[src/rtl/xm23_fetch_unit_if.sv]
// Fetch-stage bundle: pipeline control in, instruction memory port, and fetch slot out.
interface xm23_fetch_unit_if;
  logic [7:0]  stall_in;
  logic        redirect;
  logic [15:0] redirect_pc;
  logic        imem_req;
  logic [15:0] imem_addr;
  logic        imem_rvalid;
  logic [15:0] imem_rdata;
  logic [15:0] fetch_out;
  logic [15:0] fetch_pc;
  logic        fetch_valid;

  modport master (
    input  stall_in, redirect, redirect_pc, imem_rvalid, imem_rdata,
    output imem_req, imem_addr, fetch_out, fetch_pc, fetch_valid
  );

  modport slave (
    output stall_in, redirect, redirect_pc, imem_rvalid, imem_rdata,
    input  imem_req, imem_addr, fetch_out, fetch_pc, fetch_valid
  );
endinterface

[src/rtl/xm23_fetch_unit.sv]
// XM23 fetch: one read in flight, slot valid 1 cycle after imem_rvalid, one word/cycle streaming.
// A stalled full slot parks the returning word in a one-entry skid; no reads until it drains.
module xm23_fetch_unit #(
  parameter logic [15:0] RESET_PC = 16'h0000,
  parameter int          PC_STEP  = 2
) (
  input logic               clk,
  input logic               rst_n,
  xm23_fetch_unit_if.master bus
);

  typedef enum logic [1:0] {S_IDLE, S_WAIT, S_HOLD} state_t;

  state_t      state_q, state_d;
  logic [15:0] pc_q, pc_d;
  logic [15:0] req_pc_q, req_pc_d;
  logic [15:0] out_q, out_d;
  logic [15:0] out_pc_q, out_pc_d;
  logic        out_vld_q, out_vld_d;
  logic [15:0] skid_dat_q, skid_dat_d;
  logic [15:0] skid_pc_q, skid_pc_d;
  logic        skid_vld_q, skid_vld_d;
  logic        drop_q, drop_d;
  logic        req_c;

  logic stalled;
  logic slot_free;

  assign stalled   = |bus.stall_in;
  assign slot_free = !out_vld_q || !stalled;

  always_ff @(posedge clk or negedge rst_n) begin
    if (!rst_n) begin
      state_q    <= S_IDLE;
      pc_q       <= RESET_PC;
      req_pc_q   <= RESET_PC;
      out_q      <= 16'h0000;
      out_pc_q   <= RESET_PC;
      out_vld_q  <= 1'b0;
      skid_dat_q <= 16'h0000;
      skid_pc_q  <= 16'h0000;
      skid_vld_q <= 1'b0;
      drop_q     <= 1'b0;
    end else begin
      state_q    <= state_d;
      pc_q       <= pc_d;
      req_pc_q   <= req_pc_d;
      out_q      <= out_d;
      out_pc_q   <= out_pc_d;
      out_vld_q  <= out_vld_d;
      skid_dat_q <= skid_dat_d;
      skid_pc_q  <= skid_pc_d;
      skid_vld_q <= skid_vld_d;
      drop_q     <= drop_d;
    end
  end

  always_comb begin
    state_d    = state_q;
    pc_d       = pc_q;
    req_pc_d   = req_pc_q;
    out_d      = out_q;
    out_pc_d   = out_pc_q;
    out_vld_d  = out_vld_q;
    skid_dat_d = skid_dat_q;
    skid_pc_d  = skid_pc_q;
    skid_vld_d = skid_vld_q;
    drop_d     = drop_q;
    req_c      = 1'b0;

    // Consumed slot empties unless something below reloads it this edge.
    if (out_vld_q && !stalled) begin
      out_vld_d = 1'b0;
      out_d     = 16'h0000;
    end

    if (bus.redirect) begin
      pc_d       = bus.redirect_pc & 16'hFFFE;
      out_vld_d  = 1'b0;
      out_d      = 16'h0000;
      skid_vld_d = 1'b0;
      // A read still in flight must be swallowed when it finally returns.
      if (state_q == S_WAIT && !bus.imem_rvalid) begin
        drop_d  = 1'b1;
        state_d = S_WAIT;
      end else begin
        drop_d  = 1'b0;
        state_d = S_IDLE;
      end
    end else begin
      case (state_q)
        S_IDLE: begin
          if (slot_free) begin
            req_c    = 1'b1;
            req_pc_d = pc_q;
            pc_d     = pc_q + 16'(PC_STEP);
            state_d  = S_WAIT;
          end
        end
        S_WAIT: begin
          if (bus.imem_rvalid) begin
            if (drop_q) begin
              drop_d  = 1'b0;
              state_d = S_IDLE;
            end else if (slot_free) begin
              out_d     = bus.imem_rdata;
              out_pc_d  = req_pc_q;
              out_vld_d = 1'b1;
              req_c     = 1'b1;
              req_pc_d  = pc_q;
              pc_d      = pc_q + 16'(PC_STEP);
            end else begin
              skid_dat_d = bus.imem_rdata;
              skid_pc_d  = req_pc_q;
              skid_vld_d = 1'b1;
              state_d    = S_HOLD;
            end
          end
        end
        S_HOLD: begin
          if (!stalled) begin
            out_d      = skid_dat_q;
            out_pc_d   = skid_pc_q;
            out_vld_d  = 1'b1;
            skid_vld_d = 1'b0;
            state_d    = S_IDLE;
          end
        end
        default: state_d = S_IDLE;
      endcase
    end
  end

  assign bus.imem_req    = req_c & rst_n;
  assign bus.imem_addr   = pc_q;
  assign bus.fetch_out   = out_q;
  assign bus.fetch_pc    = out_pc_q;
  assign bus.fetch_valid = out_vld_q;

endmodule

[src/flat_wrapper.sv]
// flat-port wrapper written by rule: the top's interface ports become plain ports
module xm23_fetch_unit_flat 
#(
  parameter logic [15:0] RESET_PC = 16'h0000,
  parameter int          PC_STEP  = 2
)
  (clk, rst_n, bus_stall_in, bus_redirect, bus_redirect_pc, bus_imem_rvalid, bus_imem_rdata, bus_imem_req, bus_imem_addr, bus_fetch_out, bus_fetch_pc, bus_fetch_valid);
  xm23_fetch_unit_if bus_i ();
  input logic clk;
  input logic rst_n;
  input wire logic [$bits(bus_i.stall_in)-1:0] bus_stall_in;
  input wire logic [$bits(bus_i.redirect)-1:0] bus_redirect;
  input wire logic [$bits(bus_i.redirect_pc)-1:0] bus_redirect_pc;
  input wire logic [$bits(bus_i.imem_rvalid)-1:0] bus_imem_rvalid;
  input wire logic [$bits(bus_i.imem_rdata)-1:0] bus_imem_rdata;
  output wire logic [$bits(bus_i.imem_req)-1:0] bus_imem_req;
  output wire logic [$bits(bus_i.imem_addr)-1:0] bus_imem_addr;
  output wire logic [$bits(bus_i.fetch_out)-1:0] bus_fetch_out;
  output wire logic [$bits(bus_i.fetch_pc)-1:0] bus_fetch_pc;
  output wire logic [$bits(bus_i.fetch_valid)-1:0] bus_fetch_valid;
  assign bus_i.stall_in = bus_stall_in;
  assign bus_i.redirect = bus_redirect;
  assign bus_i.redirect_pc = bus_redirect_pc;
  assign bus_i.imem_rvalid = bus_imem_rvalid;
  assign bus_i.imem_rdata = bus_imem_rdata;
  assign bus_imem_req = bus_i.imem_req;
  assign bus_imem_addr = bus_i.imem_addr;
  assign bus_fetch_out = bus_i.fetch_out;
  assign bus_fetch_pc = bus_i.fetch_pc;
  assign bus_fetch_valid = bus_i.fetch_valid;
  xm23_fetch_unit #(.RESET_PC(RESET_PC), .PC_STEP(PC_STEP)) u_core (.clk(clk), .rst_n(rst_n), .bus(bus_i));
endmodule
[config.mk]
export PLATFORM = asap7
export DESIGN_NAME = xm23_fetch_unit_flat
export DESIGN_NICKNAME = d
export VERILOG_FILES = /design/src/rtl/xm23_fetch_unit_if.sv /design/src/rtl/xm23_fetch_unit.sv /design/src/flat_wrapper.sv
export SDC_FILE = /design/constraint.sdc
export NUM_CORES = 1
export LEC_CHECK = 0
export ABC_AREA = 1
export BUFFER_PORTS_ARGS = -buffer_cell BUFx4_ASAP7_75t_R
export CAP_MARGIN = 25
export CORE_MARGIN = 1.2
export CORE_UTILIZATION = 45
export CORNER = TC
export DETAILED_ROUTE_END_ITERATION = 8
export PLACE_DENSITY = 0.79
export REMOVE_ABC_BUFFERS = 1
export SLEW_MARGIN = 5
export SYNTH_ARGS = -nofsm -noshare
export SYNTH_HDL_FRONTEND = slang
export SYNTH_SLANG_ARGS = --single-unit
[constraint.sdc]
# times in ps, capacitances in fF
create_clock -name clk -period 799 [get_ports clk]
set_clock_uncertainty 15 [all_clocks]
set_input_delay 79.9 -clock clk [delete_from_list [all_inputs] [get_ports clk]]
set_output_delay 79.9 -clock clk [all_outputs]
set_load 5 [all_outputs]
==> results list, run 1 <==
- Leaving out fill and tap cells, the most frequent cells in the layout are 99 x BUFx4, 96 x DFFASRHQNx1, 96 x TIEHIx1.
- Max-slew violations: 0
* Relative max-transition margin: 0.4060
* Most used DFF post-synth: DFFASRHQNx1
- Number of buffers created by CTS: 9
- Largest net degree at the start of global routing: 88
* Kind of path behind the tightest hold check: in -> async
- Placer's final routability congestion estimate: 0.5618
- Setup violations remaining at the end of the flow were counted as 0.
- Sw frac: 0.4398
- Dividing the synthesized area by the synthesized cell count gives 0.1386 um^2.
- Count of input and output buffers: 90
* Number of core rows: between 40 and 50
* Synth-to-layout area growth: 18.35%
- For this run, the number of Yosys warnings is 1.
* Design area: 98.75 um^2
- Part of the total power dissipated in the clock network: 0.124
* Internal power component: ~0.37 mW
- In this run the power spent charging and discharging nets is 0.2912 mW.
* Multi-input gate area: ~40 um^2
* Cell area power density: 6706 nW/um^2
* Post-detailed-placement half-perimeter wirelength: 1122 um
- Async SR Flop Fraction: 1.000
- The die covers 256.5 um^2.
- TritonCTS built the clock tree.
* WS Path Type: reg -> out
- Count of nets left with antenna violations after detail routing: 0
* Vertical die dimension: 16.02 um
- After global routing, the most crowded layer is M2.
* Crit. End Element: output port
* Post-detailed-route via-to-cell ratio: between 6 and 7
- Detailed routing inserted a total of 5580 vias.
- Per-cell routed wire length: about 1.8 um
- Summing all placed instances gives a cell area of 96.94 um^2.
* Share of the synthesized area in the top cell type: 0.4361
- For this run, the total global-route usage over all layers was measured as 0.07474.
- Highest fanout seen on the critical path: 38
* FF/Latch Area: ~36 um^2
- The first global-routing pass estimated 2529 um of wire.
* # clock sinks: 96
- Die Span X: ~16 um
- Summed over all cells, the static leakage comes to 67.33 nW.
- Drt first pass iters: 3
- Share of final-layout standard cells stronger than drive strength 1: 0.2201
- The H-tree generated during clock tree synthesis spans 3 levels.
- Worst setup slack for register-to-register paths: 294 ps
- Number of gates resized after CTS: 0
- Summed over all failing endpoints, the final setup total negative slack is 0 ps.
- The share of total power dissipated in combinational logic is 0.511.
- Filler cell count in the final layout: 1005
- Cells after synthesis: around 600
* Startpoint class of the critical path: flop
* Insertion delay of the later-clocked pin in the worst-skew pair: between 60 and 70 ps
* Run status: finished, final reports clean
* Arrival time of data at the critical path endpoint: 455 ps
- Of the total power, registers draw 0.365.
- Subtracting the final worst setup slack from the clock period gives 550.4 ps.
- Most common library cell in the layout ignoring fill and taps: BUFx4
- Across the VDD grid, the largest voltage drop is 1448 uV.
* Share of the clock period used by the worst path: 0.6889
* Placeable core region: 179.3 um^2
- The via count of the first global-routing pass is 5093.
* Number of distinct library cell variants in the gate-level netlist after synthesis: 32
* Register bit count reported by yosys: 96
- Of the synthesized area, sequential elements account for 0.4361.
- The routed design has 1546 um of wire.
- Cell area after synthesis: 83.44 um^2
- Boundary pin count: 94
* M3 demand-to-capacity share in global routing: 0.1472
- Slew @ Worst Pin: approximately 190 ps
- Based on the critical path, the design can be clocked at up to 1.817 GHz.
- Yosys attributes the largest share of cell area to DFFASRHQNx1 44%, AOI21x1 7.7%, NOR2x1 7.7%.
- For this run, global-route usage on M4 was measured as 0.01506.
* GRT overflow: 0
- The first routing iteration left 119 violations.
- Clock root buffer: BUFx4
- Clock-pin slew on the worst setup and hold paths: 27 ps
* RSZ-0062 raised after global routing: false
- Antenna diodes: 0
- Largest buffer count on any clock path: 2
* Final count of hold timing violations: 0
- Number of maximum-capacitance violations: 0
* DRC violation count after routing: 0
- In the global route stage, M2 resource usage came out at 0.1731.
- Initial cell density of the core: 0.4653
- At the worst endpoint, the required time is 704 ps.
* Net count of the finished layout: a little over 800
- Dominant cell type by area after synthesis: DFFASRHQNx1
==> state kept, by name, summed over array words and instances, names as in the netlist <==
register / flops
u_core.bus.fetch_out: 16
u_core.state_q: 2
u_core.skid_dat_q: 16
u_core.bus.fetch_valid: 1
u_core.bus.fetch_pc: 15
u_core.req_pc_q: 15
u_core.drop_q: 1
u_core.bus.imem_addr: 15
u_core.skid_pc_q: 15
==> power groups by stage <==
stage	registers, mW	logic [mW]	clock network, mW
3_5_place_dp	0.246	0.340	0
5_1_grt	0.245	0.356	0.0882
6_report	0.242	0.338	0.0823
3_3_place_gp	0.246	0.337	0
4_1_cts	0.242	0.341	0.0840
2_1_floorplan	0.241	0.267	0
==> synthesized netlist by cell type, types with 2 or more instances <==
cell type / instances
AND2x2: 4
AND3x1: 11
AO21x1: 54
AO22x1: 2
AOI211x1: 2
AOI21x1: 55
AOI22x1: 7
BUFx12f: 2
BUFx2: 18
BUFx3: 6
BUFx6f: 4
DFFASRHQNx1: 96
INVx1: 85
INVx2: 4
INVx3: 4
NAND2x1: 60
NAND2x2: 24
NAND3x1: 4
NOR2x1: 73
NOR2x2: 4
OA21x2: 16
OAI21x1: 51
OR3x1: 5
OR4x1: 2
XOR2x2: 2
==> logic make-up (layout without fill, tap and decap cells) <==
family / after synthesis / count (layout) / synth area share
buffers and inverters: 124 / 203 / 0.08754
AO/OA/AOI/OAI: 188 / 188 / 0.2453
other: 2 / 98 / 0.001048
XOR/XNOR: 2 / 2 / 0.003844
AND/OR/NAND/NOR: 190 / 190 / 0.2261
flip-flops: 96 / 96 / 0.4361
==> stage by stage <==
stage	power, mW	worst slack (ps)	util	std cells	hold slack, ps
finish	0.6622	248.6	0.5507	875	10.19
global route	0.6887	231.9	0.5507	875	6.825
CTS	0.6666	253.2	0.5507	875	8.775
detailed placement	0.5860	296.4	0.5406	858	47.59
global placement	0.5825	298.7	0.5406	858	47.88
floorplan	0.5080	344.1	-	667	43.74
==> path summary, 6_finish.rpt <==
kind | startpoint | end | cells past startpoint
setup / recovery | u_core.state_q[1] | bus_imem_req | 8
hold reg to reg | u_core.req_pc_q[15] | u_core.skid_pc_q[15] | 1
min in group clk | bus_redirect_pc[14] | u_core.bus.imem_addr[14] | 3
hold / removal | rst_n | u_core.bus.fetch_pc[4] | 2
setup reg to reg | u_core.state_q[0] | u_core.bus.fetch_pc[11] | 8
max in group asynchronous | rst_n | u_core.skid_pc_q[11] | 3
==> routing by layer <==
| layer | wire length (um) | vias to the layer above |
|---|---|---|
| M3 | 762 | 279 |
| M5 | 69 | 0 |
| M6 | 0 | 0 |
| M7 | 0 | - |
| M1 | - | 2151 |
| M2 | 600 | 3079 |
| M4 | 112 | 71 |
==> cell type report <==
type / instances / area share
well taps: 98 / 0.02894
flip-flops and latches: 96 / 0.3685
repair buffers: 94 / 0.09700
clock buffers: 13 / 0.01462
clock inverters: 3 / 0.002953
tie cells: 98 / 0.04341
inverters: 93 / 0.04296
multi-input cells: 380 / 0.4016
==> worst max-delay path: stages, from the launching register on <==
cell and delay [ps]:
DFFASRHQNx1 92, INVx2 30, NOR2x1 27, NAND2x1 25
OAI21x1 16, NAND2x2 30, NOR2x2 76, AND2x2 49
BUFx4 32
==> what timing repair did <==
| action | 4_1_cts | 5_1_grt |
|---|---|---|
| endpoints found under the setup margin | 0 | 0 |
| hold endpoints to repair | 9 | 0 |
| hold buffers | 1 | 0 |
| setup buffers | 0 | 0 |
(Power assumes the default switching activity.)
==> inputs of run 2 (changes only) <==
ABC_AREA = 0   (was 1)
PLACE_DENSITY = 0.82   (was 0.79)
clock period = 470 ps   (was 799 ps; I/O delays follow)
==> run 2 against run 1 <==
- final cell count fell by 7.0%
- sequential power up 76%
- via count up 0.81%
- sequential share of layout area increased by 2.2 points
- setup slack got worse by 190 ps
- core utilization increased by 1.9 points
- cell area is 5.6% lower
- synthesized area shrank 9.2%
- first-iteration DRC count rose by 10%
- largest cell class is now sequential cells
==> results list, run 2 <==
- The worst hold path belongs to the class in -> reg.
- TritonCTS built the clock tree.
* Final Util: 0.5693
- Worst setup slack after layout: 59.06 ps
- The net count of the finished layout is 759.
* Largest buffer count on any clock path: 2
* Vertical die dimension: 15.38 um
* Final critical-path required period: ~410 ps
* Die footprint: around 240 um^2
* Antenna diodes: 0
- Filler cell count in the final layout: 819
- The clock reaches the later pin of the worst-skew pair after 65 ps.
* Slew @ Worst Pin: 232.1 ps
- The setup path with the least slack is of type reg -> out.
- Share of the synthesized area in the top cell type: 0.4802
- Among all flip-flop cells after synthesis, the most frequent one is DFFASRHQNx1.
- Total Wirelength: 1588 um
* Relative max-transition margin: 0.2746
- Number of maximum-capacitance violations: 0
* Most common library cell in the layout ignoring fill and taps: BUFx4
- Setup Slack @ Placement: 81.75 ps
* End of the worst hold path: u_core.drop_q
- Entering global routing, the biggest net connects 67 pins.
- Number of setup violations in the final report: 0
- In the final layout, the share of cells above drive strength 1 is 0.3028.
* Hold Crit Start: bus_redirect
* Final count of hold timing violations: 0
- Die Span X: 15.38 um
- The number of hold buffers added after CTS was 18.
- Share of the clock period used by the worst path: 0.8743
- In the final layout, flip-flops and latches occupy around 36 um^2.
- Run status: finished, final reports clean
- For this configuration, the core starts out at a cell density of 0.4627.
- After floorplanning, the core was divided into 47 placement rows.
- Post-detailed-placement half-perimeter wirelength: 1140 um
* Cell area after synthesis: 75.79 um^2
* Cell area power density: 11130 nW/um^2
- Setup TNS: 0 ps
* Via total after detailed routing: 5625
- Clock root buffer: BUFx4
* Per-cell routed wire length: ~2.0 um
* Placer's final routability congestion estimate: 0.5573
- Iteration-0 DRC Markers: 131
- In the routed layout, each cell is associated on average with a via count of around 6.9.
- Setup repair after global routing left no endpoint under its margin.
* Number of H-tree branching levels: 3
* Post-CTS setup repair buffer count: 0
- Required time at the endpoint of the critical path: 408 ps
- Global-route usage over all layers: 0.08472
- Commonest cells in the synthesized netlist: 96 x DFFASRHQNx1, 65 x AO21x1, 53 x INVx1, 41 x AND3x1, 32 x AND2x2
- Maximum clock frequency: between 2 and 2.5 GHz
* Count of input and output buffers: 90
- Clock-pin slew on the worst setup and hold paths: around 27 ps
* Via count of the first global-routing pass: 5353
- In this run the static leakage power is 68.64 nW.
- Boundary pin count: 94
- STA puts the critical path data arrival time at 349 ps.
- Crit. End Element: output port
- Once detail routing completed, the nets flagged for antenna violations numbered 0.
- Crit path max-delay cell type: DFFASRHQNx1
- Setup slack on the worst reg-to-reg path comes out at 81 ps.
- The first global-routing pass estimated 2602 um of wire.
- Worst ir drop on vdd: 2627 uV
- The count of cells in the finished layout, fillers not included, comes to 814.
* Critical register-to-register path startpoint: u_core.state_q[1]
- Buffers inserted during clock tree synthesis total 9.
- Cells after synthesis: 527
- Dpl cells: 778
- Async SR Flop Fraction: 1.000
* Buffers & Inverters on Critical Path: 2
* Placeable core region: 163.8 um^2
- Drt first pass iters: 4
- Once the clock tree was built, the resizer swapped 0 gates to a different size.
- In the post-synthesis netlist, the biggest area contributors are DFFASRHQNx1 48%, AO21x1 7.5%, AND3x1 4.7%.
- Critical Path, Cell by Cell: BUFx3 -> AO21x1 -> NAND2x1 -> NOR2x1 -> AND3x1 -> BUFx4
- Depth of the worst register-to-register path: 6
* Count of synthesis-stage warnings from yosys: 1
- Final hold analysis gives a worst-case slack of 3.199 ps.
- Number of distinct library cell variants in the gate-level netlist after synthesis: 30
- Startpoint class of the critical path: flop
- DRC violation count after routing: 0
- Multi-input gate area: 34.00 um^2
- Sequential area share after synthesis: 0.4802
* Post-Synthesis Mean Instance Area: around 0.14 um^2
* R2R Path End: u_core.bus.fetch_valid
- DFFASRHQNx1 is the most common cell in the netlist.
- The clock drives 96 sinks.
- Max stage delay on crit path: 66 ps
* Dominant cell type by area after synthesis: DFFASRHQNx1
- The top cell types in the final layout, fill and taps aside, are 99 x BUFx4, 96 x DFFASRHQNx1, 96 x TIEHIx1.
- In this run the worst path has a maximum fanout of 21.
* Largest delay share family, worst path: simple AND/OR/NAND/NOR gates
* Register bit count reported by yosys: 96
- The number of slew-limit violations in the final report was 0.
- Counting instances, the worst hold path has a depth of 2.
- GRT overflow: 0
- Synth-to-layout area growth: 23.03%
run 2: power breakdown:
group          internal (mW)  total, mW  switching [mW]
logic                  0.212      0.462           0.250
clock network         0.0694      0.148          0.0790
registers              0.349      0.427          0.0778
total                  0.631       1.04           0.407
run 2: worst register-to-register path, stage by stage, from the launching register on:
cell and delay [ps]:
DFFASRHQNx1 95, INVx1 20, BUFx3 40, AND2x2 30, NAND2x1 75, OA211x2 88
NOR2x1 12
run 2: cells by family after synthesis:
logic type,synth area share
buffers and inverters,0.07003
XOR/XNOR,0.03040
flip-flops,0.4802
AND/OR/NAND/NOR,0.1922
AO/OA/AOI/OAI,0.2260
other,0.001154
run 2: worst max path at each step:
stage / start / cells past startpoint / to
after floorplan: u_core.state_q[0] / 5 / u_core.skid_pc_q[10]
after global placement: u_core.state_q[1] / 6 / u_core.bus.fetch_valid
after detailed placement: u_core.state_q[1] / 6 / u_core.bus.fetch_valid
after CTS: u_core.state_q[0] / 6 / bus_imem_req
after global routing: u_core.state_q[0] / 6 / bus_imem_req
final: u_core.state_q[0] / 6 / bus_imem_req
run 2: final cells by class:
| cell class | instances | share of cell area |
|---|---|---|
| Clock buffer | 13 | 0.01798 |
| Clock inverter | 3 | 0.002658 |
| Inverter | 53 | 0.02486 |
| Multi-Input combinational cell | 337 | 0.3647 |
| Sequential cell | 96 | 0.3903 |
| Tap cell | 94 | 0.02940 |
| Tie cell | 98 | 0.04597 |
| Timing Repair Buffer | 120 | 0.1242 |
run 2: stage by stage:
stage	cell area (um^2)	total power, mW
after floorplan	77.00	0.7647
after global placement	89.86	0.8834
after detailed placement	89.86	0.8933
after CTS	93.09	1.039
after global routing	93.24	1.073
final	93.24	1.037
run 2: metal layers:
metal  up-vias  global-route usage  wire, um
M1        2075                   -         -
M3         479              0.1724       812
M7           -                   0         0
M4          82             0.02053       184
M5           0             0.03220        80
M2        2989              0.1889       511
M6           0                   0         0
==> inputs of run 3 (changes only) <==
RECOVER_POWER = 100   (was not set)
==> run 3 against run 2 <==
- combinational power barely moved
- sequential share of layout area up 0.098 points
- largest cell class unchanged
- clock power hardly changed
- cell area fell by 0.25%
- die area is the same
- setup slack lost 18 ps
- fmax is 4.2% lower
- total power down 0.15%
- via count shrank 0.44%
- clock-buffer cell count did not move
- first-iteration DRC count increased by 11%
==> results list, run 3 (synthesis results as in run 2) <==
- Largest net degree at the start of global routing: 67
- Run status: finished, final reports clean
- Overall power: 1.036 mW
- Number of core rows: between 40 and 50
* Die footprint: ~240 um^2
- Highest fanout seen on the critical path: 20
- The number of slew-limit violations in the final report is 0.
- Summed over all layers, the routed wires come to 1589 um.
- The min-delay analysis places its worst path in the category in -> reg.
- In the finished design, the share of the clock period the worst path needs comes to 0.9131.
- The finished layout holds 814 standard cells, fillers aside.
- In this design, the stage delay of the slowest critical-path cell is between 90 and 100 ps.
* Setup TNS: 0 ps
* Maximum clock frequency: 2.330 GHz
- 94 I/O pins were placed.
* DRC violation count after routing: 0
- STA classifies the critical path endpoint as a flop.
* Arrival time of data at the critical path endpoint: 459 ps
- Via count of the first global-routing pass: around 5.4k
* Die Span X: 15.38 um
- The number of hold violations in the final report is 0.
* M2 layer wirelength in the final routing: 509 um
* Startpoint class of the critical path: flop
* Antenna diodes: 0
- The net count of the finished layout is 759.
- Final critical-path required period: 429.2 ps
- The routed layout has roughly 5.6k vias.
- Clock root buffer: BUFx4
- Static Leak: 68.00 nW
- The detail route stage leaves a number of antenna-violating nets equal to 0.
- Drt first pass iters: 6
- Critical Path, Cell by Cell: INVx1 -> BUFx2 -> AND2x2 -> AO221x1 -> NOR2x1 -> OAI21x1
* Most frequent cells in the layout: 99 x BUFx4, 96 x DFFASRHQNx1, 96 x TIEHIx1
* Number of buffers created by CTS: 9
- Synth-to-layout area growth: 22.72%
- After detailed routing, the average wire length per cell comes to 1.952 um.
* Number of maximum-capacitance violations: 0
- In the final layout, the share of cells above drive strength 1 is 0.3014.
* Vertical die dimension: approximately 15 um
* # clock sinks: 96
- The later pin in the worst-skew pair is clocked with a latency of around 65 ps.
* Clock-pin slew on the worst setup and hold paths: roughly 26 ps
- The first global-routing pass estimated between 2000 and 3000 um of wire.
- TritonCTS clock tree: done
- Across the VDD grid, the largest voltage drop is 2639 uV.
- Summed over all nets, wire length on M3 after detailed routing comes to ~810 um.
- In the global route stage, overall resource usage came out at 0.08472.
- Post-detailed-placement half-perimeter wirelength: 1140 um
* Number of setup violations in the final report: 0
* Post-detailed-route via-to-cell ratio: 6.880
- Slew @ Worst Pin: 308.4 ps
* Placer's final routability congestion estimate: 0.5573
- Summed over all nets, wire length on M4 after detailed routing comes to 186 um.
* Number of H-tree branching levels: 3
* Iteration-0 DRC Markers: 145
- Largest buffer count on any clock path: 2
- Summed over all layers, the global routing overflow is 0.
- Most common library cell in the layout ignoring fill and taps: BUFx4
- RSZ-0062 raised after global routing: false
- Crit path max-delay cell type: DFFASRHQNx1
- Count of input and output buffers: 90
- In this run the tightest slew margin relative to its limit is 0.03632.
- For this design the ratio of total power to cell area is 11140 nW/um^2.
- Placeable core region: ~160 um^2
- In this run, placement finished with an instance count of 778.
- Filler cell count in the final layout: between 800 and 900
- Initial cell density of the core: 0.4627
- The worst setup path is of the reg -> reg kind.
- Required time at the endpoint of the critical path: between 400 and 500 ps
-- run 3: cell count changes in the layout (fill, tap and decap cells not counted) --
cell / change
BUFx6f: -1
BUFx3: -7
NOR2x1: +1
BUFx2: +8
NOR2x2: -1
-- run 3: worst paths after layout --
check                                        from                 endpoint  slack (ps)  cells past startpoint
setup / recovery                u_core.state_q[1]  u_core.bus.fetch_pc[12]          41                      6
hold / removal                       bus_redirect            u_core.drop_q           3                      2
setup reg to reg                u_core.state_q[1]  u_core.bus.fetch_pc[12]          41                      6
hold reg to reg            u_core.bus.fetch_pc[6]   u_core.bus.fetch_pc[6]          40                      1
max in group asynchronous                   rst_n            u_core.drop_q         305                      3
min in group asynchronous                   rst_n    u_core.skid_dat_q[13]          26                      3
-- run 3: cell type report --
type                       count  area [um^2]  area share
clock buffer                  13        1.677     0.01803
inverter                      53        2.318     0.02493
tap                           94        2.741     0.02947
clock inverter                 3       0.2479    0.002665
sequential                    96        36.39      0.3913
multi-input combinational    337        33.94      0.3649
tie                           98        4.287     0.04609
timing repair buffer         120        11.40      0.1226
-- run 3: critical path: cells and delay by family (launching register included) --
family,cells,cell delay (ps)
compound gates,2,100
buf+inv,2,68
flops,1,95
simple gates,2,127
-- run 3: routing by layer --
layer / vias up / share of wire / GRT usage
M7: - / 0 / 0
M6: 0 / 0 / 0
M5: 0 / 0.049 / 0.03220
M4: 83 / 0.12 / 0.02053
M3: 465 / 0.51 / 0.1724
M2: 2977 / 0.32 / 0.1889
M1: 2075 / - / -
-- run 3: through the flow --
step / worst slack, ps / hold slack [ps] / utilization / area (um^2)
final: 40.85 / 3.062 / 0.5679 / 93.01
after global routing: 22.97 / 0.03574 / 0.5679 / 93.01
after CTS: 61.68 / 0.05596 / 0.5684 / 93.09
after detailed placement: 81.75 / 41.97 / 0.5487 / 89.86
after global placement: 86.52 / 41.82 / 0.5487 / 89.86
after floorplan: 7.820 / 10.84 / - / 77.00
-- run 3: repair_timing --
action | 4_1_cts | 5_1_grt
hold buffers | 18 | 2
setup buffers | 0 | 0
resized for setup | 0 | 0
endpoints found under the hold margin | 46 | 2
-- run 3: report_power, final --
| part | internal (mW) | switching (mW) |
|---|---|---|
| clock | 0.0694 | 0.0791 |
| sequential | 0.349 | 0.0778 |
| combinational | 0.211 | 0.249 |
| total | 0.630 | 0.406 |
